`src/rtl/ctrl_pkg.sv`:
```
// Shared encodings for the control pipeline: opcodes, ALU/immediate/writeback
// selects, forwarding selects and the decoded control bundle.
package ctrl_pkg;

  localparam logic [6:0] OpcLoad   = 7'b0000011;
  localparam logic [6:0] OpcStore  = 7'b0100011;
  localparam logic [6:0] OpcOp     = 7'b0110011;
  localparam logic [6:0] OpcOpImm  = 7'b0010011;
  localparam logic [6:0] OpcLui    = 7'b0110111;
  localparam logic [6:0] OpcAuipc  = 7'b0010111;
  localparam logic [6:0] OpcBranch = 7'b1100011;
  localparam logic [6:0] OpcJal    = 7'b1101111;
  localparam logic [6:0] OpcJalr   = 7'b1100111;

  localparam logic [6:0] Funct7MulDiv = 7'b0000001;
  localparam logic [2:0] Funct3Mul    = 3'b000;

  typedef enum logic [3:0] {
    AluAdd   = 4'd0,
    AluSub   = 4'd1,
    AluSll   = 4'd2,
    AluSlt   = 4'd3,
    AluSltu  = 4'd4,
    AluXor   = 4'd5,
    AluSrl   = 4'd6,
    AluSra   = 4'd7,
    AluOr    = 4'd8,
    AluAnd   = 4'd9,
    AluPassB = 4'd10,
    AluMul   = 4'd11
  } alu_sel_e;

  typedef enum logic [2:0] {
    ImmI = 3'b000,
    ImmS = 3'b001,
    ImmU = 3'b010,
    ImmB = 3'b011,
    ImmJ = 3'b100
  } imm_src_e;

  typedef enum logic [1:0] {
    DdMem = 2'b00,
    DdAlu = 2'b01,
    DdPc4 = 2'b10
  } ddata_sel_e;

  localparam logic [1:0] FwdRf  = 2'b00;
  localparam logic [1:0] FwdMem = 2'b10;
  localparam logic [1:0] FwdWb  = 2'b01;

  // asrc=1 selects PC as operand A; bsrc=1 selects the immediate as operand B.
  typedef struct packed {
    logic       regwen;
    logic       memwen;
    logic       memrd;
    logic       asrc;
    logic       bsrc;
    logic       branch;
    logic       jump;
    alu_sel_e   alusel;
    ddata_sel_e ddatasel;
  } ctrl_t;

  // SUB exists only in R-type; SRA/SRAI are both selected by bit 30.
  function automatic alu_sel_e alu_decode(logic [2:0] funct3, logic bit30, logic is_rtype);
    case (funct3)
      3'b000:  return (is_rtype && bit30) ? AluSub : AluAdd;
      3'b001:  return AluSll;
      3'b010:  return AluSlt;
      3'b011:  return AluSltu;
      3'b100:  return AluXor;
      3'b101:  return bit30 ? AluSra : AluSrl;
      3'b110:  return AluOr;
      default: return AluAnd;
    endcase
  endfunction

endpackage

```
`src/rtl/ctrl_decode.sv`:
```
// Combinational instruction decoder for the ID stage.
module ctrl_decode
  import ctrl_pkg::*;
#(
  parameter int unsigned RA_W      = 5,
  parameter bit          MULDIV_EN = 1'b0
) (
  input  logic [31:0]     instr_i,
  output ctrl_t           ctrl_o,
  output logic            legal_o,
  output logic [2:0]      immsrc_o,
  output logic            use_rs1_o,
  output logic            use_rs2_o,
  output logic [RA_W-1:0] rd_o,
  output logic [RA_W-1:0] rs1_o,
  output logic [RA_W-1:0] rs2_o
);

  logic [6:0] opcode;
  logic [2:0] funct3;
  logic [6:0] funct7;
  logic       use_rs1, use_rs2;
  imm_src_e   immsrc;

  assign opcode = instr_i[6:0];
  assign funct3 = instr_i[14:12];
  assign funct7 = instr_i[31:25];

  // Opcode decode into the control bundle and register-usage flags.
  always_comb begin
    ctrl_o  = '0;
    legal_o = 1'b1;
    immsrc  = ImmI;
    use_rs1 = 1'b0;
    use_rs2 = 1'b0;
    case (opcode)
      OpcLoad: begin
        ctrl_o.regwen   = 1'b1;
        ctrl_o.memrd    = 1'b1;
        ctrl_o.bsrc     = 1'b1;
        ctrl_o.ddatasel = DdMem;
        use_rs1         = 1'b1;
      end
      OpcStore: begin
        ctrl_o.memwen = 1'b1;
        ctrl_o.bsrc   = 1'b1;
        immsrc        = ImmS;
        use_rs1       = 1'b1;
        use_rs2       = 1'b1;
      end
      OpcOp: begin
        ctrl_o.regwen   = 1'b1;
        ctrl_o.ddatasel = DdAlu;
        use_rs1         = 1'b1;
        use_rs2         = 1'b1;
        if (funct7 == Funct7MulDiv) begin
          // Only MUL of the M extension is implemented, and only when enabled.
          if (MULDIV_EN && funct3 == Funct3Mul) ctrl_o.alusel = AluMul;
          else                                  legal_o       = 1'b0;
        end else begin
          ctrl_o.alusel = alu_decode(funct3, instr_i[30], 1'b1);
        end
      end
      OpcOpImm: begin
        ctrl_o.regwen   = 1'b1;
        ctrl_o.bsrc     = 1'b1;
        ctrl_o.ddatasel = DdAlu;
        ctrl_o.alusel   = alu_decode(funct3, instr_i[30], 1'b0);
        use_rs1         = 1'b1;
      end
      OpcLui: begin
        ctrl_o.regwen   = 1'b1;
        ctrl_o.bsrc     = 1'b1;
        ctrl_o.alusel   = AluPassB;
        ctrl_o.ddatasel = DdAlu;
        immsrc          = ImmU;
      end
      OpcAuipc: begin
        ctrl_o.regwen   = 1'b1;
        ctrl_o.asrc     = 1'b1;
        ctrl_o.bsrc     = 1'b1;
        ctrl_o.ddatasel = DdAlu;
        immsrc          = ImmU;
      end
      OpcBranch: begin
        // ALU forms the target PC+imm; the comparison result arrives from EX.
        ctrl_o.branch = 1'b1;
        ctrl_o.asrc   = 1'b1;
        ctrl_o.bsrc   = 1'b1;
        immsrc        = ImmB;
        use_rs1       = 1'b1;
        use_rs2       = 1'b1;
      end
      OpcJal: begin
        ctrl_o.jump     = 1'b1;
        ctrl_o.regwen   = 1'b1;
        ctrl_o.asrc     = 1'b1;
        ctrl_o.bsrc     = 1'b1;
        ctrl_o.ddatasel = DdPc4;
        immsrc          = ImmJ;
      end
      OpcJalr: begin
        ctrl_o.jump     = 1'b1;
        ctrl_o.regwen   = 1'b1;
        ctrl_o.bsrc     = 1'b1;
        ctrl_o.ddatasel = DdPc4;
        use_rs1         = 1'b1;
      end
      default: legal_o = 1'b0;
    endcase
  end

  assign immsrc_o  = immsrc;
  // Illegal encodings must not create hazards.
  assign use_rs1_o = use_rs1 & legal_o;
  assign use_rs2_o = use_rs2 & legal_o;
  // Non-writing instructions report x0 so rd never aliases immediate bits.
  assign rd_o      = ctrl_o.regwen ? instr_i[7 +: RA_W] : '0;
  assign rs1_o     = instr_i[15 +: RA_W];
  assign rs2_o     = instr_i[20 +: RA_W];

endmodule

```
`src/rtl/ctrl_pipeline.sv`:
```
// Control path of a 5-stage pipeline: ID/EX, EX/MEM, MEM/WB control registers,
// load-use stall, branch/jump flush and operand forwarding selects.
module ctrl_pipeline
  import ctrl_pkg::*;
#(
  parameter int unsigned RA_W      = 5,
  parameter bit          MULDIV_EN = 1'b0
) (
  input  logic            clk,
  input  logic            rst_n,
  input  logic            id_valid,
  input  logic [31:0]     id_instr,
  input  logic            ex_br_cond,
  output logic [2:0]      id_immsrc,
  output logic            ex_valid,
  output logic            ex_regwen,
  output logic            ex_memwen,
  output logic            ex_memrd,
  output logic            ex_asrc,
  output logic            ex_bsrc,
  output logic            ex_branch,
  output logic            ex_jump,
  output logic [3:0]      ex_alusel,
  output logic [RA_W-1:0] ex_rd,
  output logic [RA_W-1:0] ex_rs1,
  output logic [RA_W-1:0] ex_rs2,
  output logic            mem_valid,
  output logic            mem_regwen,
  output logic            mem_memwen,
  output logic [1:0]      mem_ddatasel,
  output logic [RA_W-1:0] mem_rd,
  output logic            wb_valid,
  output logic            wb_regwen,
  output logic [1:0]      wb_ddatasel,
  output logic [RA_W-1:0] wb_rd,
  output logic            pc_src,
  output logic            stall,
  output logic            flush_id,
  output logic [1:0]      fwd_a,
  output logic [1:0]      fwd_b,
  output logic            ex_illegal
);

  ctrl_t           dec_ctrl;
  logic            dec_legal, dec_use_rs1, dec_use_rs2;
  logic [RA_W-1:0] dec_rd, dec_rs1, dec_rs2;

  ctrl_decode #(
    .RA_W      (RA_W),
    .MULDIV_EN (MULDIV_EN)
  ) u_decode (
    .instr_i   (id_instr),
    .ctrl_o    (dec_ctrl),
    .legal_o   (dec_legal),
    .immsrc_o  (id_immsrc),
    .use_rs1_o (dec_use_rs1),
    .use_rs2_o (dec_use_rs2),
    .rd_o      (dec_rd),
    .rs1_o     (dec_rs1),
    .rs2_o     (dec_rs2)
  );

  logic            ex_valid_d, ex_valid_q, ex_illegal_d, ex_illegal_q;
  ctrl_t           ex_ctrl_d, ex_ctrl_q;
  logic [RA_W-1:0] ex_rd_d, ex_rd_q, ex_rs1_d, ex_rs1_q, ex_rs2_d, ex_rs2_q;
  logic            mem_valid_q, mem_regwen_q, mem_memwen_q;
  logic [1:0]      mem_ddatasel_q;
  logic [RA_W-1:0] mem_rd_q;
  logic            wb_valid_q, wb_regwen_q;
  logic [1:0]      wb_ddatasel_q;
  logic [RA_W-1:0] wb_rd_q;
  logic            load_use, mem_fwd_ok, wb_fwd_ok;

  // Redirect on a taken branch or any jump sitting in EX.
  assign pc_src = ex_valid_q & ((ex_ctrl_q.branch & ex_br_cond) | ex_ctrl_q.jump);

  // A load in EX whose result the ID instruction needs next cycle.
  assign load_use = ex_valid_q & ex_ctrl_q.memrd & (ex_rd_q != '0) & id_valid &
                    ((dec_use_rs1 & (dec_rs1 == ex_rd_q)) |
                     (dec_use_rs2 & (dec_rs2 == ex_rd_q)));

  // The flushed ID instruction is discarded anyway, so a flush cancels the stall.
  assign stall    = load_use & ~pc_src;
  assign flush_id = pc_src;

  // ID/EX next state: bubble on flush/stall, flagged bubble on illegal.
  always_comb begin
    ex_valid_d   = 1'b0;
    ex_illegal_d = 1'b0;
    ex_ctrl_d    = '0;
    ex_rd_d      = '0;
    ex_rs1_d     = '0;
    ex_rs2_d     = '0;
    if (pc_src || load_use) begin
      ex_valid_d = 1'b0;
    end else if (id_valid && !dec_legal) begin
      ex_illegal_d = 1'b1;
    end else if (id_valid) begin
      ex_valid_d = 1'b1;
      ex_ctrl_d  = dec_ctrl;
      ex_rd_d    = dec_rd;
      ex_rs1_d   = dec_rs1;
      ex_rs2_d   = dec_rs2;
    end
  end

  // Pipeline registers; EX/MEM and MEM/WB advance unconditionally.
  always_ff @(posedge clk or negedge rst_n) begin
    if (!rst_n) begin
      ex_valid_q     <= 1'b0;
      ex_illegal_q   <= 1'b0;
      ex_ctrl_q      <= '0;
      ex_rd_q        <= '0;
      ex_rs1_q       <= '0;
      ex_rs2_q       <= '0;
      mem_valid_q    <= 1'b0;
      mem_regwen_q   <= 1'b0;
      mem_memwen_q   <= 1'b0;
      mem_ddatasel_q <= '0;
      mem_rd_q       <= '0;
      wb_valid_q     <= 1'b0;
      wb_regwen_q    <= 1'b0;
      wb_ddatasel_q  <= '0;
      wb_rd_q        <= '0;
    end else begin
      ex_valid_q     <= ex_valid_d;
      ex_illegal_q   <= ex_illegal_d;
      ex_ctrl_q      <= ex_ctrl_d;
      ex_rd_q        <= ex_rd_d;
      ex_rs1_q       <= ex_rs1_d;
      ex_rs2_q       <= ex_rs2_d;
      mem_valid_q    <= ex_valid_q;
      mem_regwen_q   <= ex_ctrl_q.regwen;
      mem_memwen_q   <= ex_ctrl_q.memwen;
      mem_ddatasel_q <= ex_ctrl_q.ddatasel;
      mem_rd_q       <= ex_rd_q;
      wb_valid_q     <= mem_valid_q;
      wb_regwen_q    <= mem_regwen_q;
      wb_ddatasel_q  <= mem_ddatasel_q;
      wb_rd_q        <= mem_rd_q;
    end
  end

  assign mem_fwd_ok = mem_valid_q & mem_regwen_q & (mem_rd_q != '0);
  assign wb_fwd_ok  = wb_valid_q & wb_regwen_q & (wb_rd_q != '0);

  // Forwarding selects; the younger MEM result wins over WB.
  always_comb begin
    fwd_a = FwdRf;
    fwd_b = FwdRf;
    if (mem_fwd_ok && (mem_rd_q == ex_rs1_q))     fwd_a = FwdMem;
    else if (wb_fwd_ok && (wb_rd_q == ex_rs1_q))  fwd_a = FwdWb;
    if (mem_fwd_ok && (mem_rd_q == ex_rs2_q))     fwd_b = FwdMem;
    else if (wb_fwd_ok && (wb_rd_q == ex_rs2_q))  fwd_b = FwdWb;
  end

  assign ex_valid     = ex_valid_q;
  assign ex_illegal   = ex_illegal_q;
  assign ex_regwen    = ex_ctrl_q.regwen;
  assign ex_memwen    = ex_ctrl_q.memwen;
  assign ex_memrd     = ex_ctrl_q.memrd;
  assign ex_asrc      = ex_ctrl_q.asrc;
  assign ex_bsrc      = ex_ctrl_q.bsrc;
  assign ex_branch    = ex_ctrl_q.branch;
  assign ex_jump      = ex_ctrl_q.jump;
  assign ex_alusel    = ex_ctrl_q.alusel;
  assign ex_rd        = ex_rd_q;
  assign ex_rs1       = ex_rs1_q;
  assign ex_rs2       = ex_rs2_q;
  assign mem_valid    = mem_valid_q;
  assign mem_regwen   = mem_regwen_q;
  assign mem_memwen   = mem_memwen_q;
  assign mem_ddatasel = mem_ddatasel_q;
  assign mem_rd       = mem_rd_q;
  assign wb_valid     = wb_valid_q;
  assign wb_regwen    = wb_regwen_q;
  assign wb_ddatasel  = wb_ddatasel_q;
  assign wb_rd        = wb_rd_q;

endmodule
```
`config.mk`:
```
export PLATFORM = ihp-sg13g2
export DESIGN_NAME = ctrl_pipeline
export DESIGN_NICKNAME = d
export VERILOG_FILES = /design/src/rtl/ctrl_pkg.sv /design/src/rtl/ctrl_decode.sv /design/src/rtl/ctrl_pipeline.sv
export SDC_FILE = /design/constraint.sdc
export NUM_CORES = 1
export LEC_CHECK = 0
export BUFFER_PORTS_ARGS = -buffer_cell sg13g2_buf_2
export CAP_MARGIN = 20
export CORE_MARGIN = 17
export CORE_UTILIZATION = 54
export DETAILED_ROUTE_END_ITERATION = 8
export HOLD_SLACK_MARGIN = 0.1
export PLACE_DENSITY = 0.86
export SYNTH_ARGS = -nofsm -noshare
export SYNTH_HDL_FRONTEND = slang
export SYNTH_SLANG_ARGS = --single-unit
```
`constraint.sdc`:
```
create_clock -name clk -period 1.9 [get_ports clk]
set_clock_uncertainty 0.1 [all_clocks]
set_input_delay 0.19 -clock clk [delete_from_list [all_inputs] [get_ports clk]]
set_output_delay 0.19 -clock clk [all_outputs]
set_load 0.01 [all_outputs]
```
`ihp-sg13g2_excerpts/config.mk`:
```
# From ihp-sg13g2/config.mk (excerpt)
# A value set with ?= is a default, which the design's own settings replace.
export DONT_USE_CELLS += \
sg13g2_lgcp_1 \
sg13g2_sighold \
sg13g2_slgcp_1 \
sg13g2_dfrbp_2
export CORE_MARGIN ?= 17.5
export PLACE_DENSITY ?= 0.65
export MIN_ROUTING_LAYER    ?= Metal2
export MAX_ROUTING_LAYER    ?= Metal5
```
`ihp-sg13g2_excerpts/tech.lef`:
```
# From ihp-sg13g2/lef/sg13g2_tech.lef (excerpt)
LAYER Metal2
  TYPE ROUTING ;
  DIRECTION VERTICAL ;
  PITCH 0.48 ;
  WIDTH 0.20 ;
END Metal2
LAYER Metal3
  TYPE ROUTING ;
  DIRECTION HORIZONTAL ;
  PITCH 0.42 ;
  WIDTH 0.20 ;
END Metal3
LAYER Metal4
  TYPE ROUTING ;
  DIRECTION VERTICAL ;
  PITCH 0.48 ;
  WIDTH 0.20 ;
END Metal4
LAYER Metal5
  TYPE ROUTING ;
  DIRECTION HORIZONTAL ;
  PITCH 0.42 ;
  WIDTH 0.20 ;
END Metal5
# From ihp-sg13g2/lef/sg13g2_stdcell.lef (excerpt)
SITE CoreSite
  CLASS CORE ;
  SIZE 0.48 BY 3.78 ;
END CoreSite
```
`ihp-sg13g2_excerpts/setRC.tcl`:
```
# From ihp-sg13g2/setRC.tcl (excerpt)
# Resistance in kohm and capacitance in pF, per um of wire. Final timing uses extracted values instead.
set_layer_rc -layer Metal2 -resistance 2.53519E-03 -capacitance 1.69121E-04
set_layer_rc -layer Metal3 -resistance 1.54329E-03 -capacitance 1.82832E-04
set_layer_rc -layer Metal4 -resistance 6.31424E-04 -capacitance 1.66454E-04
set_layer_rc -layer Metal5 -resistance 6.84051E-04 -capacitance 8.57431E-05
set_wire_rc -signal -resistance 2.07259E-03 -capacitance 1.73072E-04
set_wire_rc -clock -resistance 2.48603E-03 -capacitance 1.44812E-04
```
`ihp-sg13g2_excerpts/cells.lib`:
```
/* An excerpt, not the whole library; the values are those that the flow read. It holds, for a
   selection of cell families, the type with the most instances after synthesis of the first run.
   Some cells of the worst setup path after layout of the first run are included. Delay tables are
   given for some arcs of that path. Further tables are examples, with their first few index points
   only. Everything else is left out. */
/* ihp-sg13g2/lib/sg13g2_stdcell_typ_1p20V_25C.lib */
library (sg13g2_stdcell_typ_1p20V_25C) {
  delay_model : table_lookup;
  capacitive_load_unit (1,pf);
  leakage_power_unit : "1pW";
  time_unit : "1ns";
  voltage_unit : "1V";
  nom_temperature : 25;
  nom_voltage : 1.2;
  operating_conditions (sg13g2_stdcell_typ_1p20V_25C) {
    process : 1;
    temperature : 25;
    voltage : 1.2;
  }
  power_lut_template (POWER_7x7ds1) {
    variable_1 : input_transition_time;
    variable_2 : total_output_net_capacitance;
  }
  lu_table_template (TIMING_DELAY_7x7ds1) {
    variable_1 : input_net_transition;
    variable_2 : total_output_net_capacitance;
  }
  power_lut_template (passive_POWER_7x1ds1) {
    variable_1 : input_transition_time;
  }
  cell (sg13g2_and3_1) {
    area : 12.7008;
    pin (X) {
      direction : "output";
      function : "(A*B*C)";
      max_capacitance : 0.3;
      timing () {
        related_pin : "C";
        timing_sense : positive_unate;
        timing_type : combinational;
        cell_rise (TIMING_DELAY_7x7ds1) {
          index_1 ("0.0186, 0.0966, 0.174, 0.3294, 0.6408, 1.263, 2.5074");
          index_2 ("0.001, 0.0234, 0.039, 0.0648, 0.108, 0.18, 0.3");
          values ( \
            "0.102966, 0.178324, 0.22243, 0.294124, 0.413739, 0.612853, 0.944214", \
            "0.132, 0.208011, 0.252019, 0.323793, 0.443281, 0.642261, 0.973695", \
            "0.152779, 0.230248, 0.274508, 0.346346, 0.466001, 0.665074, 0.997022", \
            "0.18448, 0.264937, 0.309197, 0.381143, 0.500783, 0.699853, 1.03113", \
            "0.230182, 0.31692, 0.361601, 0.433694, 0.553215, 0.752401, 1.08406", \
            "0.288852, 0.39, 0.4359, 0.508476, 0.62829, 0.827051, 1.15799", \
            "0.366046, 0.489932, 0.541633, 0.617824, 0.73948, 0.938305, 1.27002" \
          );
        }
      }
    }
    pin (A) {
      direction : "input";
      capacitance : 0.00253572;
      rise_capacitance : 0.0025286;
      fall_capacitance : 0.00254283;
    }
    pin (B) {
      direction : "input";
      capacitance : 0.00251441;
      rise_capacitance : 0.00255653;
      fall_capacitance : 0.00247229;
    }
    pin (C) {
      direction : "input";
      capacitance : 0.00252248;
      rise_capacitance : 0.00257661;
      fall_capacitance : 0.00246835;
    }
  }
  cell (sg13g2_buf_2) {
    area : 9.072;
    pin (X) {
      direction : "output";
      function : "A";
      max_capacitance : 0.6;
      timing () {
        related_pin : "A";
        timing_sense : positive_unate;
        timing_type : combinational;
        cell_fall (TIMING_DELAY_7x7ds1) {
          index_1 ("0.0186, 0.0966, 0.174, 0.3294, 0.6408, 1.263, 2.5074");
          index_2 ("0.001, 0.0468, 0.078, 0.1296, 0.216, 0.36, 0.6");
          values ( \
            "0.0610477, 0.122568, 0.157706, 0.215185, 0.311077, 0.470558, 0.736255", \
            "0.0973287, 0.160149, 0.195372, 0.252816, 0.348678, 0.508213, 0.773823", \
            "0.121182, 0.185907, 0.221283, 0.278717, 0.374545, 0.533945, 0.799671", \
            "0.154834, 0.224317, 0.259635, 0.317004, 0.4127, 0.572011, 0.837483", \
            "0.200369, 0.278554, 0.314848, 0.371552, 0.466412, 0.625818, 0.890958", \
            "0.25536, 0.348347, 0.386094, 0.442896, 0.537948, 0.696205, 0.961124", \
            "0.323575, 0.436744, 0.478766, 0.539276, 0.635419, 0.794093, 1.05872" \
          );
        }
      }
    }
    pin (A) {
      direction : "input";
      capacitance : 0.00261926;
      rise_capacitance : 0.002663;
      fall_capacitance : 0.00257552;
    }
  }
  cell (sg13g2_dfrbpq_1) {
    area : 48.9888;
    cell_leakage_power : 510.516;
    pin (Q) {
      direction : "output";
      function : "IQ";
      max_capacitance : 0.3;
    }
    pin (CLK) {
      direction : "input";
      capacitance : 0.00276968;
      rise_capacitance : 0.00296935;
      fall_capacitance : 0.00253673;
      internal_power () {
        rise_power (passive_POWER_7x1ds1) {
          index_1 ("0.0186, 0.0966");
          values ( \
            "0.0110468, 0.0106605" \
          );
        }
      }
    }
    pin (D) {
      direction : "input";
      capacitance : 0.00141962;
      rise_capacitance : 0.00140953;
      fall_capacitance : 0.00142972;
    }
    pin (RESET_B) {
      direction : "input";
      capacitance : 0.00508666;
      rise_capacitance : 0.00509659;
      fall_capacitance : 0.00507838;
    }
    ff (IQ,IQN) {
      clear : "RESET_B'";
      clocked_on : "CLK";
      next_state : "D";
    }
  }
  cell (sg13g2_nand2_1) {
    area : 7.2576;
    cell_leakage_power : 81.2456;
    pin (Y) {
      direction : "output";
      function : "!(A*B)";
      max_capacitance : 0.3;
    }
    pin (A) {
      direction : "input";
      capacitance : 0.00288593;
      rise_capacitance : 0.00292764;
      fall_capacitance : 0.00284422;
    }
    pin (B) {
      direction : "input";
      capacitance : 0.00297812;
      rise_capacitance : 0.00309603;
      fall_capacitance : 0.0028602;
    }
  }
  cell (sg13g2_nor3_1) {
    area : 9.072;
    cell_leakage_power : 95.0841;
    pin (Y) {
      direction : "output";
      function : "!(A+B+C)";
      max_capacitance : 0.3;
    }
    pin (A) {
      direction : "input";
      capacitance : 0.00301098;
      rise_capacitance : 0.00297013;
      fall_capacitance : 0.00305182;
    }
    pin (B) {
      direction : "input";
      capacitance : 0.00302226;
      rise_capacitance : 0.00301265;
      fall_capacitance : 0.00303188;
    }
    pin (C) {
      direction : "input";
      capacitance : 0.00289876;
      rise_capacitance : 0.00297618;
      fall_capacitance : 0.00282134;
    }
  }
  cell (sg13g2_nor4_1) {
    area : 10.8864;
    pin (Y) {
      direction : "output";
      function : "!(A+B+C+D)";
      max_capacitance : 0.3;
      timing () {
        related_pin : "A";
        timing_sense : negative_unate;
        timing_type : combinational;
        cell_rise (TIMING_DELAY_7x7ds1) {
          index_1 ("0.0186, 0.0966, 0.174, 0.3294, 0.6408, 1.263, 2.5074");
          index_2 ("0.001, 0.0234, 0.039, 0.0648, 0.108, 0.18, 0.3");
          values ( \
            "0.11587, 0.382602, 0.56597, 0.868755, 1.37557, 2.22015, 3.62772", \
            "0.141161, 0.408673, 0.592505, 0.895954, 1.40331, 2.24826, 3.6561", \
            "0.158012, 0.427982, 0.612178, 0.915749, 1.42368, 2.26837, 3.67606", \
            "0.18102, 0.462158, 0.646941, 0.950795, 1.46273, 2.30383, 3.71338", \
            "0.208862, 0.519243, 0.710474, 1.01744, 1.52613, 2.37165, 3.78028", \
            "0.236476, 0.607658, 0.814623, 1.13724, 1.65633, 2.50466, 3.91235", \
            "0.267911, 0.735866, 0.97832, 1.33281, 1.88841, 2.76148, 4.1777" \
          );
        }
      }
    }
    pin (A) {
      direction : "input";
      capacitance : 0.00298675;
      rise_capacitance : 0.0029524;
      fall_capacitance : 0.00302109;
    }
    pin (B) {
      direction : "input";
      capacitance : 0.003003;
      rise_capacitance : 0.00299387;
      fall_capacitance : 0.00301212;
    }
    pin (C) {
      direction : "input";
      capacitance : 0.00297233;
      rise_capacitance : 0.00298617;
      fall_capacitance : 0.00295848;
    }
    pin (D) {
      direction : "input";
      capacitance : 0.00283259;
      rise_capacitance : 0.00292446;
      fall_capacitance : 0.00274073;
    }
  }
  cell (sg13g2_xor2_1) {
    area : 14.5152;
    cell_leakage_power : 184.817;
    pin (X) {
      direction : "output";
      function : "(A^B)";
      max_capacitance : 0.3;
      internal_power () {
        related_pin : "B";
        rise_power (POWER_7x7ds1) {
          index_1 ("0.0186, 0.0966, 0.174");
          index_2 ("0.001, 0.0234");
          values ( \
            "0.00742155, 0.00698425", \
            "0.00669373, 0.00663575", \
            "0.00653117, 0.00655329" \
          );
        }
      }
    }
    pin (A) {
      direction : "input";
      capacitance : 0.00574527;
      rise_capacitance : 0.00581365;
      fall_capacitance : 0.00567688;
    }
    pin (B) {
      direction : "input";
      capacitance : 0.00513561;
      rise_capacitance : 0.00521677;
      fall_capacitance : 0.00505445;
    }
  }
}
```
[Use of the excerpt's cells after synthesis of the first run]
Cells by type
  dfrbpq_1: count 48, area 2351.5 um2
  xor2_1: count 23, area 333.8 um2
  nor3_1: count 21, area 190.5 um2
  nand2_1: count 17, area 123.4 um2
  nor4_1: count 10, area 108.9 um2
  and3_1: count 2, area 25.4 um2
  buf_2: count 2, area 18.1 um2
  other types (22): count 106, area 1090.5 um2
  total: count 229, area 4242.1 um2

[Worst setup path after layout of the first run, arc by arc]
Loads are pin plus wire capacitance. Wire resistance can move a delay away from a plain table lookup.
Start of the path
  kind: input -> output
  input arrival: 0.1900 ns
Arcs
  dlygate4sd3_1: timing arc A to X, edge in and out fall to fall, input wire delay 0.0001 ns, input slew 0.0001 ns, fanout 1, output load 0.0070 pF, cell delay 0.3696 ns, arrival at the output 0.5596 ns
  buf_2: timing arc A to X, edge in and out fall to fall, input wire delay 0.0001 ns, input slew 0.0479 ns, fanout 2, output load 0.0156 pF, cell delay 0.0943 ns, arrival at the output 0.6541 ns
  xor2_1: timing arc B to X, edge in and out fall to fall, input wire delay 0.0003 ns, input slew 0.0366 ns, fanout 1, output load 0.0058 pF, cell delay 0.1014 ns, arrival at the output 0.7558 ns
  nor4_1: timing arc A to Y, edge in and out fall to rise, input wire delay 0.0001 ns, input slew 0.0641 ns, fanout 1, output load 0.0064 pF, cell delay 0.1953 ns, arrival at the output 0.9511 ns
  nand4_1: timing arc C to Y, edge in and out rise to fall, input wire delay 0.0001 ns, input slew 0.1667 ns, fanout 1, output load 0.0070 pF, cell delay 0.1720 ns, arrival at the output 1.1232 ns
  a21oi_2: timing arc A2 to Y, edge in and out fall to rise, input wire delay 0.0001 ns, input slew 0.1194 ns, fanout 7, output load 0.0250 pF, cell delay 0.1584 ns, arrival at the output 1.2816 ns
  and3_1: timing arc C to X, edge in and out rise to rise, input wire delay 0.0004 ns, input slew 0.1325 ns, fanout 1, output load 0.0058 pF, cell delay 0.1579 ns, arrival at the output 1.4399 ns
  buf_2: timing arc A to X, edge in and out rise to rise, input wire delay 0.0001 ns, input slew 0.0424 ns, fanout 1, output load 0.0159 pF, cell delay 0.0903 ns, arrival at the output 1.5302 ns
At the end point
  arrival time: 1.5305 ns
  data required time: 1.6100 ns
  path slack: 0.0795 ns

==> metrics.csv, run 1 <==
stage,metric,value,unit
timing,fin_tns_setup,0,ps
cts,tritoncts,done,
finish,ff_latch_area,2350,sq um
placement,routabilityCongestion,0.557,
finish,antenna_cells,0,
floorplan,die_h,123,um
floorplan,dieArea,15000,sq um
timing,rsz0062_at_grt,no,
timing,layout_setup_ws,79.5,ps
floorplan,tap_cells,0,
finish,multiInputGateArea,1700,sq um
timing,hold_violations,0,
placement,dpl-instance-area,5050,sq um
power_and_ir_drop,powerDensity,338,nW/um^2
timing,tightest_slew,316,ps
detailed_routing,route.metal4.wl,368,um
power_and_ir_drop,power_leakage,151,nW
setup_path,criticalPathCategory,in -> out,
detailed_routing,drt_iter0_drc,141,
timing,setup_violations,0,
detailed_routing,wl,9500,um
finish,fin_area,5540,sq um
floorplan,start_util,0.578,
detailed_routing,viasPerCell,6.00,
detailed_routing,drt-wirelength-per-cell,26.6,um
detailed_routing,wl_metal2,5260,um
placement,dpl.hpwl,7420,um
floorplan,rows,22,
setup_path,endpoint_kind,output pin,
yosys,synth_comb_area_leader,simple AND/OR/NAND/NOR gates,
detailed_routing,wl_metal3,3870,um
placement,portBuffers,92,
timing,min_period_over_period,0.958,
global_routing,grt_pass1_vias,2171,
setup_path,crit_required,1610,ps
timing,period_minus_slack,1820,ps
yosys,yosysWarnings,1,
timing,hold_ws,105,ps
job,drv_cap,0,
detailed_routing,dr.pass1.iters,4,
yosys,syn_area,4240,sq um
yosys,synth_mux_area_frac,0,
floorplan,die_w,123,um
timing,fmax,549,MHz
yosys,synth-seq-cells,48,
yosys,synth_simple_gate_area_frac,0.234,
cts,numCtsBuffers,9,
finish,area_growth_syn_to_layout,30.7,%
yosys,synth_ff_type,dfrbpq_1,
yosys,synth_cell_type_count,29,
cts,clk_latency,220,ps
finish,drive_gt1_frac,0.308,
cts,clockRootBuffer,buf_4,
timing,drv_fanout,0,
global_routing,grt_pass1_wl,14900,um
cts,cts_buffer_depth,2,
yosys,yosysSeqAreaShare,0.554,
global_routing,grt-ovfl-total,0,
global_routing,grt_max_degree,9,
detailed_routing,top_layer_used,Metal4,
yosys,syn_avg_cell_area,18.5,sq um
finish,fillers,322,
setup_path,cp.arrival,1530,ps
detailed_routing,vias,2142,
yosys,synth_compound_area_frac,0.0603,
setup_path,start_kind,input pin,
cts,htree_levels,3,
finish,final_nets,395,
yosys,synth_xor_area_frac,0.106,
global_routing,antenna_found_initial,0,
floorplan,core_area,7340,sq um
hold_path,hp-class,reg -> reg,
cts,cts.sink_count,48,
timing,max_slew_margin,0.874,
floorplan,io_pins,93,
power_and_ir_drop,irDropWorstVdd,3.71,mV
setup_path,cp_max_fo,7,
cts,clkTransAtPathRegs,40,ps
detailed_routing,drc_errors,0,
yosys,synthCells,229,
yosys,synth_fp_nets,265,
timing,drv_slew,0,
placement,place_ws,293,ps
detailed_routing,antenna_left,0,
status,outcome,"complete, no violations",
global_routing,grt_usage,0.0876,
[metal layers]
layer   vias up  global-route usage
Metal5        -                   0
Metal4        0             0.00522
Metal3       61               0.120
Metal2     1000               0.242
Metal1     1081                   -
[synth_stat cells, drive strengths merged, types with 7 or more instances]
cell     n  share of area
nand2b   7          0.015
xnor2    8          0.027
dfrbpq  48           0.55
a21oi   12          0.027
inv      7         0.0090
o21ai    8          0.017
xor2    23          0.079
nor4    12          0.036
nor3    21          0.045
nor2    12          0.022
nand2   17          0.029
buf     13          0.036
nand3   12          0.026
[cells in the final DEF, fill, tap and decap left out, types with 4 or more instances in the layout]
cell type | netlist | final
dfrbpq_1 | 48 | 48
a21oi_1 | 11 | 11
nor3_1 | 21 | 21
inv_1 | 7 | 7
buf_2 | 2 | 93
dlygate4sd3_1 | 0 | 21
o21ai_1 | 8 | 8
nand3_1 | 12 | 12
nand2_1 | 17 | 17
xor2_1 | 23 | 23
nor4_1 | 10 | 10
buf_1 | 7 | 17
nor2b_1 | 5 | 5
nand3b_1 | 4 | 4
nand2b_1 | 7 | 7
buf_4 | 1 | 10
xnor2_1 | 8 | 8
nand4_1 | 6 | 6
and2_1 | 4 | 4
nor2_1 | 10 | 10
[logic make-up (layout without fill, tap and decap cells)]
group                  Yosys count  count (layout)
XOR/XNOR                        31              31
AND/OR/NAND/NOR                105             105
flip-flops                      48              48
buffers and inverters           20             148
AO/OA/AOI/OAI                   25              25
[flip-flops by register name, indices dropped and copies added (netlist names), 2 cells and up]
register,flops
ex_rd,5
ex_rs1,5
ex_rs2,5
mem_rd,5
wb_rd,5
ex_alusel,4
ex_ctrl_q,2
mem_ddatasel,2
wb_ddatasel,2
[through the flow]
stage                     utilization  power (W)  std cells
final                           0.755    0.00187        357
after global placement          0.688    0.00150        326
after CTS                       0.753    0.00188        356
after detailed placement        0.688    0.00150        326
after global routing            0.755    0.00193        357
after floorplan                     -    0.00144        229
[what timing repair did]
action / 4_1_cts / 5_1_grt
hold buffers: 21 / 0
setup endpoints to repair: 0 / 1
setup buffers: 0 / 1
endpoints found under the hold margin: 19 / 0
gates resized for setup: 0 / 0
[worst max-delay path, cell delays in order]
cell and delay [ps]:
dlygate4sd3_1 370, buf_2 90, xor2_1 100, nor4_1 200, nand4_1 170, a21oi_2 160, and3_1 160, buf_2 90
[layout make-up]
cell class,count,area share
multi-input combinational,161,0.306
clock buffer,9,0.0236
sequential,48,0.424
inverter,7,0.00687
timing repair buffer,132,0.239
[where the power goes]
| part | internal (W) | total, W | switching, W |
|---|---|---|---|
| logic | 0.0000676 | 0.000135 | 0.0000669 |
| clock network | 0.000174 | 0.000367 | 0.000193 |
| registers | 0.00137 | 0.00137 | 0.00000318 |
| total | 0.00161 | 0.00187 | 0.000263 |
[worst paths after layout]
check,start,to,slack [ps],depth (start not counted)
min in group asynchronous,rst_n,ex_rd[2]$_DFF_PN0_,120,1
worst min register to register,mem_ddatasel[1]$_DFF_PN0_,wb_ddatasel[1]$_DFF_PN0_,110,0
worst min-delay path,mem_ddatasel[1]$_DFF_PN0_,wb_ddatasel[1]$_DFF_PN0_,110,0
worst max-delay path,id_instr[22],stall,80,8
worst max register to register,ex_rd[2]$_DFF_PN0_,ex_rs1[1]$_DFF_PN0_,350,7
max in group asynchronous,rst_n,ex_illegal$_DFF_PN0_,1080,3
Power figures use the tool's default switching activity.
==> run 2, diff against run 1 <==
- CORE_UTILIZATION: 54 -> 50
- PLACE_DENSITY: 0.86 -> 0.81
- SETUP_SLACK_MARGIN: default -> 0.1
- clock period: 1.9 -> 1.95 ns (I/O delays scaled with it)
==> run 2 against run 1 <==
Net effect: combinational power about the same; via count down 1.2%; final cell count up 2.2%; clock power down 3%; non-clock buffer count up 8; largest cell class unchanged; highest routed layer unchanged.
==> metrics.csv, run 2 (synthesis results as in run 1) <==
stage,metric,value,unit,change
setup_path,reg2reg_slack,460,ps,was 350 ps
setup_path,r2r_end,ex_rs2[4]$_DFF_PN0_,,was ex_rs1[1]$_DFF_PN0_
floorplan,die_w,126,um,was 123 um
power_and_ir_drop,power_leakage,186,nW,was 151 nW
detailed_routing,drt_iter0_drc,137,,was 141
detailed_routing,drt-wirelength-per-cell,25.6,um,was 26.6 um
hold_path,hp-class,reg -> reg,,unchanged
detailed_routing,wl,9340,um,was 9500 um
setup_path,r2r_cells,7,,unchanged
timing,hold_violations,0,,unchanged
cts,cts_buffer_depth,2,,unchanged
finish,ff_latch_area,2350,sq um,unchanged
finish,area_growth_syn_to_layout,32.7,%,was 30.7%
finish,drive_gt1_frac,0.307,,was 0.308
floorplan,rows,23,,was 22
timing,min_period_over_period,0.909,,
placement,dpl.hpwl,7270,um,was 7420 um
placement,dpl-instance-area,5060,sq um,was 5050 sq um
status,outcome,"complete, no violations",,unchanged
global_routing,grt_max_degree,9,,unchanged
cts,tritoncts,done,,unchanged
job,drv_cap,0,,unchanged
cts,numCtsBuffers,9,,unchanged
finish,final_common_cell,buf_2,,unchanged
finish,multiInputGateArea,1710,sq um,was 1700 sq um
setup_path,endpoint_kind,output pin,,unchanged
global_routing,grt_pass1_vias,2176,,was 2171
timing,setup_violations,0,,unchanged
hold_path,hold_depth,0,,unchanged
timing,fmax,564,MHz,
timing,tightest_slew,297,ps,was 316 ps
setup_path,cp_max_fo,7,,unchanged
power_and_ir_drop,power.share.sequential,0.731,,was 0.733
cts,clk_latency,220,ps,about the same
global_routing,grt-ovfl-total,0,,unchanged
hold_path,holdCritStartpoint,mem_ddatasel[0]$_DFF_PN0_,,was mem_ddatasel[1]$_DFF_PN0_
cts,cts.sink_count,48,,unchanged
floorplan,dieArea,15900,sq um,was 15000 sq um
cts,clockRootBuffer,buf_4,,unchanged
finish,antenna_cells,0,,unchanged
timing,drv_slew,0,,unchanged
floorplan,io_pins,93,,unchanged
timing,period_minus_slack,1770,ps,
setup_path,start_kind,input pin,,unchanged
detailed_routing,antenna_left,0,,unchanged
detailed_routing,vias,2117,,was 2142
finish,final_nets,403,,was 395
power_and_ir_drop,sw_frac_of_total,0.140,,about the same
cts,clkTransAtPathRegs,40,ps,about the same
global_routing,antenna_found_initial,0,,unchanged
detailed_routing,dr.pass1.iters,4,,unchanged
setup_path,rr_startpoint,ex_rd[2]$_DFF_PN0_,,unchanged
cts,htree_levels,3,,unchanged
timing,max_slew_margin,0.882,,was 0.874
power_and_ir_drop,p_comb_frac,0.074,,was 0.072
detailed_routing,viasPerCell,5.80,,was 6.00
setup_path,criticalPathCategory,in -> out,,unchanged
setup_path,crit_required,1650,ps,was 1610 ps
power_and_ir_drop,irDropWorstVdd,2.78,mV,was 3.71 mV
floorplan,core_area,7970,sq um,was 7340 sq um
timing,rsz0062_at_grt,no,,unchanged
global_routing,grt_pass1_wl,14800,um,was 14900 um
placement,portBuffers,92,,unchanged
floorplan,tap_cells,0,,unchanged
power_and_ir_drop,p_sw,0.000256,W,was 0.000263 W
global_routing,grt_usage,0.0832,,was 0.0876
timing,drv_fanout,0,,unchanged
detailed_routing,drc_errors,0,,unchanged
placement,routabilityCongestion,0.542,,was 0.557
power_and_ir_drop,clockPowerShare,0.195,,was 0.196
finish,final_cell_mix,"buf_2, dfrbpq_1, xor2_1, dlygate4sd3_1, buf_1",,"was buf_2, dfrbpq_1, xor2_1"
power_and_ir_drop,powerDensity,325,nW/um^2,was 338 nW/um^2
finish,fillers,369,,was 322
timing,fin_tns_setup,0,ps,unchanged
floorplan,start_util,0.532,,was 0.578
power_and_ir_drop,p_int,0.00157,W,was 0.00161 W
finish,fin_area,5630,sq um,was 5540 sq um
floorplan,die_h,126,um,was 123 um
setup_path,cp.arrival,1480,ps,was 1530 ps
hold_path,min_to,wb_ddatasel[0]$_DFF_PN0_,,was wb_ddatasel[1]$_DFF_PN0_
run 2: cell type report:
| type | count | share of cell area |
|---|---|---|
| multi-input cells | 161 | 0.305 |
| inverters | 7 | 0.00677 |
| clock buffers | 9 | 0.0232 |
| repair buffers | 140 | 0.248 |
| flip-flops and latches | 48 | 0.418 |
run 2: worst max-delay path by stage:
stage,from,endpoint
detailed placement,id_instr[3],ex_rs2[4]$_DFF_PN0_
global route,id_instr[15],stall
global placement,id_instr[3],ex_rs1[3]$_DFF_PN0_
CTS,id_instr[21],stall
floorplan,id_instr[3],stall
finish,id_instr[21],stall
run 2: repair_timing:
item                       in CTS  in global routing
hold endpoints to repair       23                  0
resized for setup               0                  2
setup endpoints to repair       0                  1
hold buffers                   23                  0
setup buffers                   0                  7
run 2: routing by layer:
layer / vias up / GRT usage / wire length [um]
Metal5: - / 0 / 0
Metal4: 0 / 0.00388 / 332
Metal3: 49 / 0.116 / 3870
Metal2: 963 / 0.227 / 5130
Metal1: 1105 / - / -
run 2: power by group through the flow:
stage	Sequential [W]	Combinational [W]	Clock, W
final	0.00134	0.000134	0.000357
after CTS	0.00134	0.000130	0.000372
after global routing	0.00134	0.000147	0.000409
after global placement	0.00135	0.000103	0
after detailed placement	0.00135	0.000106	0
after floorplan	0.00136	0.0000434	0
run 2: per-stage QoR:
step            util  instances  hold WS (ps)  setup slack (ps)  total power [W]
2_1_floorplan      -        229          83.6               647          0.00140
3_3_place_gp   0.634        326          89.8               370          0.00146
3_5_place_dp   0.634        326          86.8               296          0.00146
4_1_cts        0.698        358           100               110          0.00184
5_1_grt        0.706        365           116               102          0.00189
6_report       0.706        365           107               177          0.00183
run 2: worst max-delay path, stage by stage:
cell	delay, ps
dlygate4sd3_1	360
buf_2	80
xor2_1	110
nor4_2	150
nand4_1	160
a21oi_2	160
and3_1	160
buf_2	90
==> run 3, diff against run 2 <==
- MAX_ROUTING_LAYER: default -> Metal4
==> run 3 against run 2 <==
Net effect: sequential power is essentially flat; critical path type unchanged; non-clock buffer count is the same; worst hold slack is essentially flat; largest power group unchanged; setup slack gained 3.8 ps; count of clock-buffer cells in the layout is the same; fmax grew 0.21%; highest routed layer unchanged.
==> metrics.csv, run 3 (synthesis results as in run 1) <==
stage,metric,value,unit,change
status,outcome,"complete, no violations",,unchanged
timing,max_slew_margin,0.880,,was 0.882
cts,cts.sink_count,48,,unchanged
placement,routabilityCongestion,0.677,,was 0.542
power_and_ir_drop,p_sw,0.000256,W,about the same
power_and_ir_drop,power.share.sequential,0.731,,about the same
floorplan,rows,23,,unchanged
cts,htree_levels,3,,unchanged
finish,final_nets,403,,unchanged
cts,cts_buffer_depth,2,,unchanged
global_routing,grt_pass1_wl,14700,um,was 14800 um
setup_path,rr_startpoint,ex_rd[2]$_DFF_PN0_,,unchanged
power_and_ir_drop,powerDensity,325,nW/um^2,about the same
detailed_routing,dr.pass1.iters,4,,unchanged
detailed_routing,antenna_left,0,,unchanged
global_routing,grt_usage,0.116,,was 0.0832
finish,fillers,369,,unchanged
finish,ff_latch_area,2350,sq um,unchanged
detailed_routing,drt_iter0_drc,138,,was 137
floorplan,die_h,126,um,unchanged
cts,numCtsBuffers,9,,unchanged
timing,drv_slew,0,,unchanged
finish,final_common_cell,buf_2,,unchanged
hold_path,hp-class,reg -> reg,,unchanged
floorplan,core_area,7970,sq um,unchanged
detailed_routing,top_layer_used,Metal4,,unchanged
floorplan,dieArea,15900,sq um,unchanged
finish,drive_gt1_frac,0.307,,unchanged
timing,tightest_slew,301,ps,was 297 ps
cts,clockRootBuffer,buf_4,,unchanged
setup_path,criticalPathCategory,in -> out,,unchanged
timing,fmax,565,MHz,was 564 MHz
timing,fin_tns_setup,0,ps,unchanged
job,drv_cap,0,,unchanged
detailed_routing,wl_metal2,5220,um,was 5130 um
power_and_ir_drop,clockPowerShare,0.195,,about the same
cts,tritoncts,done,,unchanged
global_routing,grt_pass1_vias,2208,,was 2176
cts,clk_latency,220,ps,about the same
power_and_ir_drop,power_leakage,186,nW,unchanged
floorplan,io_pins,93,,unchanged
setup_path,r2r_end,ex_rs2[4]$_DFF_PN0_,,unchanged
timing,rsz0062_at_grt,no,,unchanged
power_and_ir_drop,finalPower,0.00183,W,about the same
timing,period_minus_slack,1770,ps,about the same
setup_path,crit_required,1650,ps,about the same
finish,area_growth_syn_to_layout,32.7,%,unchanged
detailed_routing,vias,2121,,was 2117
setup_path,endpoint,stall,,unchanged
timing,drv_fanout,0,,unchanged
timing,min_period_over_period,0.907,,was 0.909
detailed_routing,drc_errors,0,,unchanged
global_routing,grt-ovfl-total,0,,unchanged
setup_path,critPathLaunch,id_instr[21],,unchanged
setup_path,cp_max_fo,7,,unchanged
placement,portBuffers,92,,unchanged
finish,antenna_cells,0,,unchanged
detailed_routing,route.metal4.wl,262,um,was 332 um
finish,final_cell_mix,"buf_2, dfrbpq_1, xor2_1, dlygate4sd3_1, buf_1",,unchanged
global_routing,grt_max_degree,9,,unchanged
timing,setup_violations,0,,unchanged
setup_path,r2r_cells,7,,unchanged
power_and_ir_drop,sw_frac_of_total,0.140,,about the same
global_routing,antenna_found_initial,0,,unchanged
detailed_routing,wl_metal3,3880,um,was 3870 um
power_and_ir_drop,p_int,0.00157,W,about the same
timing,hold_violations,0,,unchanged
power_and_ir_drop,irDropWorstVdd,2.78,mV,about the same
power_and_ir_drop,p_comb_frac,0.074,,about the same
setup_path,start_kind,input pin,,unchanged
detailed_routing,viasPerCell,5.81,,was 5.80
floorplan,die_w,126,um,unchanged
setup_path,endpoint_kind,output pin,,unchanged
placement,dpl.hpwl,7270,um,unchanged
floorplan,start_util,0.532,,unchanged
floorplan,tap_cells,0,,unchanged
detailed_routing,drt-wirelength-per-cell,25.7,um,was 25.6 um
detailed_routing,wl,9370,um,was 9340 um
cts,clkTransAtPathRegs,40,ps,about the same
setup_path,reg2reg_slack,460,ps,about the same
finish,multiInputGateArea,1710,sq um,unchanged
setup_path,cp.arrival,1470,ps,was 1480 ps
[run 3: cell counts in the layout (fill, tap and decap cells not counted)]
Identical to the previous run, type by type.
[run 3: worst min-delay path by stage]
stage                     depth (start not counted)                      start  slack (ps)                   endpoint
after global placement                            0     ex_ctrl_q[0]$_DFF_PN0_          90  mem_ddatasel[0]$_DFF_PN0_
after CTS                                         4               id_instr[12]         100     ex_alusel[0]$_DFF_PN0_
after detailed placement                          0     ex_ctrl_q[0]$_DFF_PN0_          90  mem_ddatasel[0]$_DFF_PN0_
after floorplan                                   0     ex_ctrl_q[0]$_DFF_PN0_          80  mem_ddatasel[0]$_DFF_PN0_
final                                             0  mem_ddatasel[0]$_DFF_PN0_         110   wb_ddatasel[0]$_DFF_PN0_
after global routing                              0  mem_ddatasel[1]$_DFF_PN0_         120   wb_ddatasel[1]$_DFF_PN0_
[run 3: final cells by class]
type                       count  area share
sequential                    48       0.418
multi-input combinational    161       0.305
timing repair buffer         140       0.248
clock buffer                   9      0.0232
inverter                       7     0.00677
[run 3: power by group through the flow]
stage	combinational (W)	sequential, W	clock [W]
final	0.000135	0.00134	0.000357
after global routing	0.000147	0.00134	0.000409
after CTS	0.000130	0.00134	0.000372
after detailed placement	0.000106	0.00135	0
after global placement	0.000103	0.00135	0
after floorplan	0.0000434	0.00136	0
[run 3: timing repair]
action,CTS,global route
setup endpoints to repair,0,1
hold buffers,23,0
endpoints found under the hold margin,23,0
resized for setup,0,2
setup buffers,0,7
[run 3: through the flow]
| step | util | hold WS, ps | instances | worst slack, ps | cell area, sq um |
|---|---|---|---|---|---|
| after CTS | 0.698 | 100 | 358 | 110 | 5560 |
| after detailed placement | 0.634 | 86.8 | 326 | 296 | 5060 |
| after floorplan | - | 83.6 | 229 | 647 | 4240 |
| after global routing | 0.706 | 116 | 365 | 102 | 5630 |
| final | 0.706 | 107 | 365 | 181 | 5630 |
| after global placement | 0.634 | 89.8 | 326 | 370 | 5060 |
[run 3: worst max-delay path, cell delays in order]
cell	delay, ps
dlygate4sd3_1	360
buf_2	80
xor2_1	110
nor4_2	150
nand4_1	160
a21oi_2	160
and3_1	160
buf_2	90
[run 3: metal layers]
metal,up-vias,global-route usage
Metal5,-,-
Metal3,42,0.117
Metal4,0,0.00447
Metal1,1104,-
Metal2,975,0.226
